<file path="src/rtl/wb_pkg.sv">
// Shared types and constants for the writeback stage and register file.
// Optional retire counter is enabled by defining WRITEBACK_RETIRE_COUNT_EN.
package wb_pkg;

  localparam int unsigned XLEN_DEFAULT        = 32;
  localparam int unsigned NREGS_DEFAULT       = 32;
  localparam int unsigned ADDR_W_DEFAULT      = 5;
  localparam int unsigned CTRL_W              = 4;
  localparam int unsigned RESULT_SRC_W        = 3;
  localparam int unsigned CTRL_REG_WRITE_BIT  = 3;
  localparam int unsigned CTRL_RESULT_SRC_LSB = 0;
  localparam int unsigned RETIRE_W            = 64;

  typedef enum logic [RESULT_SRC_W-1:0] {
    RS_ALU   = 3'd0,
    RS_RAM   = 3'd1,
    RS_PC4   = 3'd2,
    RS_IMM   = 3'd3,
    RS_PCIMM = 3'd4,
    RS_LT    = 3'd5
  } result_src_e;

  // Codes 6 and 7 are reserved and never commit.
  function automatic logic src_is_valid(input logic [RESULT_SRC_W-1:0] src);
    return src <= RESULT_SRC_W'(RS_LT);
  endfunction

endpackage

</file>
<file path="src/rtl/regfile_2r1w.sv">
// Architectural register file: x0 hardwired to zero, one synchronous write port,
// two combinational read ports that bypass the same-cycle write.
module regfile_2r1w
  import wb_pkg::*;
#(
  parameter int unsigned XLEN   = XLEN_DEFAULT,
  parameter int unsigned NREGS  = NREGS_DEFAULT,
  parameter int unsigned ADDR_W = ADDR_W_DEFAULT
) (
  input  logic              clk,
  input  logic              reset,
  input  logic              we_i,
  input  logic [ADDR_W-1:0] waddr_i,
  input  logic [XLEN-1:0]   wdata_i,
  input  logic [ADDR_W-1:0] raddr1_i,
  input  logic [ADDR_W-1:0] raddr2_i,
  output logic [XLEN-1:0]   rdata1_o,
  output logic [XLEN-1:0]   rdata2_o
);

  logic [XLEN-1:0] regs_q [NREGS];
  logic            wr_en;

  // Entry 0 is cleared by reset and never written afterwards.
  assign wr_en = we_i && (waddr_i != '0);

  always_ff @(posedge clk) begin
    if (reset) begin
      for (int i = 0; i < int'(NREGS); i++) begin
        regs_q[i] <= '0;
      end
    end else if (wr_en) begin
      regs_q[waddr_i] <= wdata_i;
    end
  end

  always_comb begin
    rdata1_o = regs_q[raddr1_i];
    rdata2_o = regs_q[raddr2_i];
    if (wr_en && (raddr1_i == waddr_i)) begin
      rdata1_o = wdata_i;
    end
    if (wr_en && (raddr2_i == waddr_i)) begin
      rdata2_o = wdata_i;
    end
    if (raddr1_i == '0) begin
      rdata1_o = '0;
    end
    if (raddr2_i == '0) begin
      rdata2_o = '0;
    end
  end

endmodule

</file>
<file path="src/rtl/writeback_regfile.sv">
// Writeback stage: selects the result from MEM/WB fields, qualifies the commit and
// feeds the register file. Define WRITEBACK_RETIRE_COUNT_EN for the retire counter.
module writeback_regfile
  import wb_pkg::*;
#(
  parameter int unsigned XLEN   = XLEN_DEFAULT,
  parameter int unsigned NREGS  = NREGS_DEFAULT,
  parameter int unsigned ADDR_W = ADDR_W_DEFAULT
) (
  input  logic                clk,
  input  logic                reset,
  input  logic                enable,
  input  logic [CTRL_W-1:0]   ctrl_signals_in,
  input  logic [XLEN-1:0]     lt_sgn_ext_in,
  input  logic [XLEN-1:0]     ram_output_in,
  input  logic [XLEN-1:0]     alu_result_in,
  input  logic [XLEN-1:0]     imm_in,
  input  logic [XLEN-1:0]     pcimm_in,
  input  logic [XLEN-1:0]     pc4_in,
  input  logic [ADDR_W-1:0]   reg_write_addr_in,
  input  logic [ADDR_W-1:0]   rs1_addr,
  input  logic [ADDR_W-1:0]   rs2_addr,
  output logic [XLEN-1:0]     rs1_data,
  output logic [XLEN-1:0]     rs2_data,
  output logic [XLEN-1:0]     wb_result,
  output logic                wb_write_valid,
  output logic [RETIRE_W-1:0] retire_count
);

  if (ADDR_W != $clog2(NREGS)) begin : g_bad_addr_w
    $error("ADDR_W must equal clog2(NREGS)");
  end

  logic                    reg_write;
  logic [RESULT_SRC_W-1:0] result_src;

  assign reg_write  = ctrl_signals_in[CTRL_REG_WRITE_BIT];
  assign result_src = ctrl_signals_in[CTRL_RESULT_SRC_LSB +: RESULT_SRC_W];

  // Result select; reserved codes yield zero.
  always_comb begin
    wb_result = '0;
    case (result_src)
      RS_ALU:   wb_result = alu_result_in;
      RS_RAM:   wb_result = ram_output_in;
      RS_PC4:   wb_result = pc4_in;
      RS_IMM:   wb_result = imm_in;
      RS_PCIMM: wb_result = pcimm_in;
      RS_LT:    wb_result = lt_sgn_ext_in;
      default:  wb_result = '0;
    endcase
  end

  // enable gates stalled cycles so a held MEM/WB entry commits only once.
  assign wb_write_valid = enable && reg_write && (reg_write_addr_in != '0) &&
                          src_is_valid(result_src);

  regfile_2r1w #(
    .XLEN   (XLEN),
    .NREGS  (NREGS),
    .ADDR_W (ADDR_W)
  ) u_regfile (
    .clk      (clk),
    .reset    (reset),
    .we_i     (wb_write_valid),
    .waddr_i  (reg_write_addr_in),
    .wdata_i  (wb_result),
    .raddr1_i (rs1_addr),
    .raddr2_i (rs2_addr),
    .rdata1_o (rs1_data),
    .rdata2_o (rs2_data)
  );

`ifdef WRITEBACK_RETIRE_COUNT_EN
  logic [RETIRE_W-1:0] retire_q;
  logic [RETIRE_W-1:0] retire_d;

  always_comb begin
    retire_d = retire_q;
    if (wb_write_valid) begin
      retire_d = retire_q + RETIRE_W'(1);
    end
  end

  always_ff @(posedge clk) begin
    if (reset) begin
      retire_q <= '0;
    end else begin
      retire_q <= retire_d;
    end
  end

  assign retire_count = retire_q;
`else
  assign retire_count = '0;
`endif

endmodule
</file>
<file path="config.mk">
export PLATFORM = asap7
export DESIGN_NAME = writeback_regfile
export DESIGN_NICKNAME = d
export VERILOG_FILES = /design/src/rtl/wb_pkg.sv /design/src/rtl/regfile_2r1w.sv /design/src/rtl/writeback_regfile.sv
export SDC_FILE = /design/constraint.sdc
export NUM_CORES = 2
export LEC_CHECK = 0
export BUFFER_PORTS_ARGS = -buffer_cell BUFx2_ASAP7_75t_R
export CORE_MARGIN = 1
export CORE_UTILIZATION = 40
export CORNER = BC
export CTS_BUF_LIST = BUFx2_ASAP7_75t_R BUFx4_ASAP7_75t_R BUFx8_ASAP7_75t_R
export CTS_CLUSTER_DIAMETER = 20
export DETAILED_ROUTE_END_ITERATION = 7
export PLACE_DENSITY_LB_ADDON = 0.08
export SKIP_LAST_GASP = 1
export SYNTH_ARGS = -nofsm -noshare
export SYNTH_HDL_FRONTEND = slang
export SYNTH_SLANG_ARGS = --single-unit
export TNS_END_PERCENT = 10
</file>
<file path="constraint.sdc">
# times in ps, capacitances in fF
create_clock -name clk -period 570 [get_ports clk]
set_clock_uncertainty 20 [all_clocks]
set_input_delay 0 -clock clk [delete_from_list [all_inputs] [get_ports clk]]
set_output_delay 0 -clock clk [all_outputs]
set_load 2 [all_outputs]
</file>
# Word level (Yosys, flattened, before mapping)
# Memory sizes are Yosys's and may differ from the RTL's.
# Cells that the tools add are included.
# W data, S select, Z words.
[word_totals] ff_bits=0 mem_bits_rw=1024 out_inout_bits=161 word_cells=33 n_memories=1
[memory_table] name="u_regfile.regs_q" depth=32 width=32 read_ports=2 rd_ports_with_merged_regs=0 write_ports=32 line_no="regfile_2r1w.sv:21" source="logic [XLEN-1:0] regs_q [NREGS];"
[op_classes] magnitude_cmp=1 n_eq_ne=7 muxes=13 n_reduce_logical=11
[op_table] cell="$pmux W32 S6" n=1
[op_table] cell="$mux W32" n=5
[op_table] cell="$reduce_or A32 Y1" n=1
[op_table] cell="$eq A5 B5 Y1" n=2
[op_table] cell="$logic_not A5 Y1" n=2
[op_table] cell="$eq A3 B2 Y1 const B" n=2
[op_table] cell="$eq A3 B3 Y1 const B" n=2
[op_table] cell="$logic_and A1 B1 Y1" n=6
[op_table] cell="$mux W1" n=6
[op_table] cell="$mux W5" n=1
[op_table] cell="$reduce_bool A5 Y1" n=1
[op_table] cell="$eq A3 B1 Y1 const B" n=1
[op_table] cell="$le A3 B3 Y1 const B" n=1
[op_table] cell="$logic_not A3 Y1" n=1

# Depth between registers and ports, before layout
[depth] ltp_word=9 mapped_depth=10 ltp_nobuf=7

# By module
# From an unflattened synthesis, not the netlist that was laid out.
[unflattened] hier_cells=7543 area_unflattened_um2=909.005
[by_module_without_submodules] module="regfile_2r1w" instances=1 cells_each=7261 area_per_inst_um2=881.419
[by_module_without_submodules] module="writeback_regfile" instances=1 cells_each=282 area_per_inst_um2=27.585

# Worst setup path after synthesis
# OpenSTA, ideal clock, no wires.
[synth_timing] path_kind="input port to flip-flop" startpoint="input port reset" endpoint="memory u_regfile.regs_q[14][6] (netlist bit)" setup_ps=15.1 arrival_ps=180.6 t_required_ps=534.9 path_slack_ps=354.3 path_stages=10 path_buffers=4 path_cell_list="BUFx3 INVx2 AND4x1 BUFx3 AND3x1 BUFx3 NAND2x2 BUFx3 OAI21x1 OA21x2"
[synth_lines] element="start, declared" line_no="writeback_regfile.sv:11" source="input logic reset,"
[synth_lines] element="end, declared" line_no="regfile_2r1w.sv:21"

# Final worst setup path
[layout_timing] startpoint="input port ctrl_signals_in[2]" endpoint="output port rs2_data[16]"
[layout_via] elab_chain_cells=6
[layout_lines] element="start, declared" line_no="writeback_regfile.sv:13" source="input logic [CTRL_W-1:0] ctrl_signals_in,"
[layout_lines] element="$le A3 B3 Y1" line_no="wb_pkg.sv:25" source="return src <= RESULT_SRC_W'(RS_LT);"
[layout_lines] element="$logic_and A1 B1 Y1" line_no="writeback_regfile.sv:55" source="assign wb_write_valid = enable && reg_write && (reg_write_addr_in != '0) &&"
[layout_lines] element="$logic_and A1 B1 Y1" line_no="regfile_2r1w.sv:25" source="assign wr_en = we_i && (waddr_i != '0);"
[layout_lines] element="$logic_and A1 B1 Y1" line_no="regfile_2r1w.sv:43" source="if (wr_en && (raddr2_i == waddr_i)) begin"
[layout_lines] element="$mux W32 (*)" line_no="regfile_2r1w.sv:43"
[layout_lines] element="$mux W32 (*)" line_no="regfile_2r1w.sv:49" source="if (raddr2_i == '0) begin"
[layout_lines] element="end, declared" line_no="writeback_regfile.sv:24" source="output logic [XLEN-1:0] rs2_data,"
# Mark *: on every way between the ends. The rest lies on a longest branch, timed or not.

==> impl_metrics.csv <==
group,metric,value,unit
yosys,yosys_warnings,1,
yosys,yosysUniqueCellTypes,41,
yosys,synth.cell_area,889.7,sq um
clock_network,cts_buffers,131,
cells_and_area,final_cell_mix,"OR3x1, OAI21x1, DFFHQNx1",
cells_and_area,drive_above_1_share,32.27,%
cells_and_area,layout_commonest_cell,"OR3x1",
power,sw_frac_of_total,29.00,%
cells_and_area,final_cells,8108,
floorplanning,fp-row-count,174,
power,total_power,0.006356,W
power,clkPwrFrac,38.8,%
yosys,synth_top_area_cell,"DFFHQNx1",
yosys,synth-simple-area-share,23.22,%
power,seqPwrFrac,41.7,%
place,gp_congestion,0.6194,
yosys,synthArstFlopShare,0,%
yosys,synth_xor_area_share,0.1803,%
clock_network,clk_latency,85,ps
cells_and_area,antenna_cells,0,
global_route,gr-total-overflow,0,
routing,routedWlPerCell,4.496,microns
sta,slew_viol_final,0,
clock_network,clk_pin_slew_worst_paths,12,ps
sta,fmax,2.014,GHz
worst_setup_path,cp_max_fo,32,
yosys,synth_comb_area_leader,"compound AO/OA/AOI/OAI gates",
yosys,synth_top_area_share,32.51,%
routing,vias,79187,
cells_and_area,regMostFlops,"u_regfile.regs_q",
routing,dr_wl_m3,16.69,mm
routing,wirelength,36.45,mm
sta,worstMarginPinSlew,303.0,ps
sta,relSlewSlack,5.314,%
floorplanning,dieArea,2417,sq um
place,portBuffers,310,
clock_network,ctsHoldBuffers,454,
floorplanning,die_w,49.16,microns
power,max-vdd-ir-drop,2.047,mV
yosys,ys_ff_latch,992,
routing,antenna_left,0,
yosys,ys_top_cells_by_area,"DFFHQNx1, OAI21x1, OR3x1",
yosys,ys_seq_area_share,32.51,%
yosys,synth_compound_area_share,33.94,%
worst_hold_path,min_path_type,"input pin to flip-flop",
global_route,grt_max_degree,148,
place,place_hpwl,21.43,mm
sta,hold_viol,0,
yosys,syn_inst,7343,
sta,setup_viol,0,
power,power_density,6736,nW/um^2
cells_and_area,fill_cells,11123,
routing,drt_first_pass_iters,5,
yosys,yosys_most_used_dff,"DFFHQNx1",
floorplanning,num_io_pins,375,
place,place_area,876.6,sq um
routing,wl_m2,13.05,mm
cells_and_area,largest_reg_flops,992,
worst_setup_path,cp.arrival,476,ps
power,leakage,625.0,nW
sta,fin_crit,496.5,ps
status,status,"completed",
worst_setup_path,worst_ep_required_time,550,ps
floorplanning,core_area,2212,sq um
yosys,syn_area_per_cell,0.1212,sq um
sta,fin_crit_sh,87.10,%
job,maxCapViolations,0,
yosys,synthAdderAreaFrac,0,%
power,p_sw,0.001843,W
routing,dr.first_iter.drc_count,2172,
routing,m4RoutedLength,5.349,mm
worst_setup_path,endpoint_kind,"primary output",
clock_network,post-cts-setup-buffers,0,
routing,drc,0,
floorplanning,start_util,40.22,%
cells_and_area,layout.nets,7793,
cells_and_area,area_growth,6.050,%
routing,viasPerCell,9.767,
worst_setup_path,worstSetupPathType,"input pin to primary output",
clock_network,h-tree-depth,4,
clock_network,clkSinkCount,992,
floorplanning,die_h,49.16,microns
sta,rsz0062_at_grt,"no",
global_route,grt_pass1_wl,48.39,mm
sta,final.setup.tns,0,ps
power,pwr-share-comb,19.5,%
global_route,grt_pass1_vias,64454,
clock_network,cts_tree,"built",
cells_and_area,top_regs,"u_regfile.regs_q x992",
clock_network,root_buffer,"BUFx8",
global_route,grt_usage,17.19,%
power,p_int,0.004512,W
worst_setup_path,start_kind,"input pin",
cells_and_area,final_cell_area,943.6,sq um
clock_network,clock_tree.buffer_depth,3,
place,placed_cells,7426,
-- final cells by class --
class	count	area (sq um)	share of cell area (%)
multi-input combinational	4970	510.2	54.07
timing repair buffer	928	73.70	7.811
tap	436	12.71	1.347
clock inverter	17	1.283	0.1360
inverter	492	21.74	2.304
clock buffer	209	31.87	3.378
sequential	992	289.3	30.66
tie	64	2.799	0.2967
-- stage by stage --
step                      utilization (%)  hold WS (ps)  worst slack [ps]
after floorplan                         -        0.5568             354.3
after global placement              39.62         22.59             128.1
after detailed placement            39.62         22.56             126.2
after CTS                           42.62        0.2024             95.58
after global routing                42.65         8.170             68.36
final                               42.65         9.905             73.54
-- synth_stat cells (4+ instances only) --
cell	n
OA21x2	210
OA33x2	7
OR2x2	120
AO21x1	401
BUFx6f	10
AND3x1	48
AOI22x1	48
BUFx4f	10
AND4x1	17
XNOR2x2	10
AND2x2	232
NOR3x1	23
BUFx2	677
AO32x1	104
NOR2x1	65
OR3x1	1024
AO22x1	48
AO222x2	19
NAND2x1	681
OAI21x1	1002
AND2x4	4
OR4x1	86
OA211x2	676
AOI211x1	32
AO33x2	20
INVx2	6
AO221x1	53
BUFx3	191
OAI22x1	4
INVx1	486
AOI21x1	14
OA22x2	6
DFFHQNx1	992
-- power by group through the flow --
stage                     registers [W]  logic, W  clock network, W
final                           0.00265   0.00124           0.00247
after global routing            0.00265   0.00126           0.00256
after detailed placement        0.00273   0.00110                 0
after global placement          0.00273   0.00111                 0
after floorplan                 0.00273  0.000849                 0
after CTS                       0.00265   0.00120           0.00246
-- layer usage --
metal | vias up | share of wire [%] | track usage [%]
M7 | - | 0.0082 | 0.01363
M3 | 7041 | 46 | 32.99
M1 | 26382 | - | -
M2 | 44988 | 36 | 38.88
M6 | 2 | 0.049 | 0.005057
M5 | 20 | 3.7 | 4.293
M4 | 754 | 15 | 8.213
-- final timing paths --
check / start / end / slack [ps] / cells after the start
max: ctrl_signals_in[2] / rs2_data[16] / 74 / 14
min: pc4_in[3] / u_regfile.regs_q[17][3]$_SDFFCE_PN0P_ / 10 / 8
max reg2reg: u_regfile.regs_q[29][10]$_SDFFCE_PN0P_ / u_regfile.regs_q[29][10]$_SDFFCE_PN0P_ / 438 / 4
min reg2reg: u_regfile.regs_q[16][4]$_SDFFCE_PN0P_ / u_regfile.regs_q[16][4]$_SDFFCE_PN0P_ / 23 / 2
-- critical path, cell delays in order --
cell	delay, ps
BUFx2	36
INVx2	51
AND3x1	102
AO32x1	39
BUFx2	16
NOR3x1	12
BUFx2	16
BUFx2	14
BUFx2	14
BUFx2	14
BUFx2	18
BUFx3	30
AOI22x1	34
BUFx2	22
-- logic make-up after synthesis --
| family | Yosys count |
|---|---|
| AOI/OAI and AO/OA | 2647 |
| and+or+nand+nor | 2313 |
| buffers and inverters | 1380 |
| DFF | 992 |
| xor gates and xnor gates | 10 |
| other | 1 |
Power figures use the tool's default switching activity.
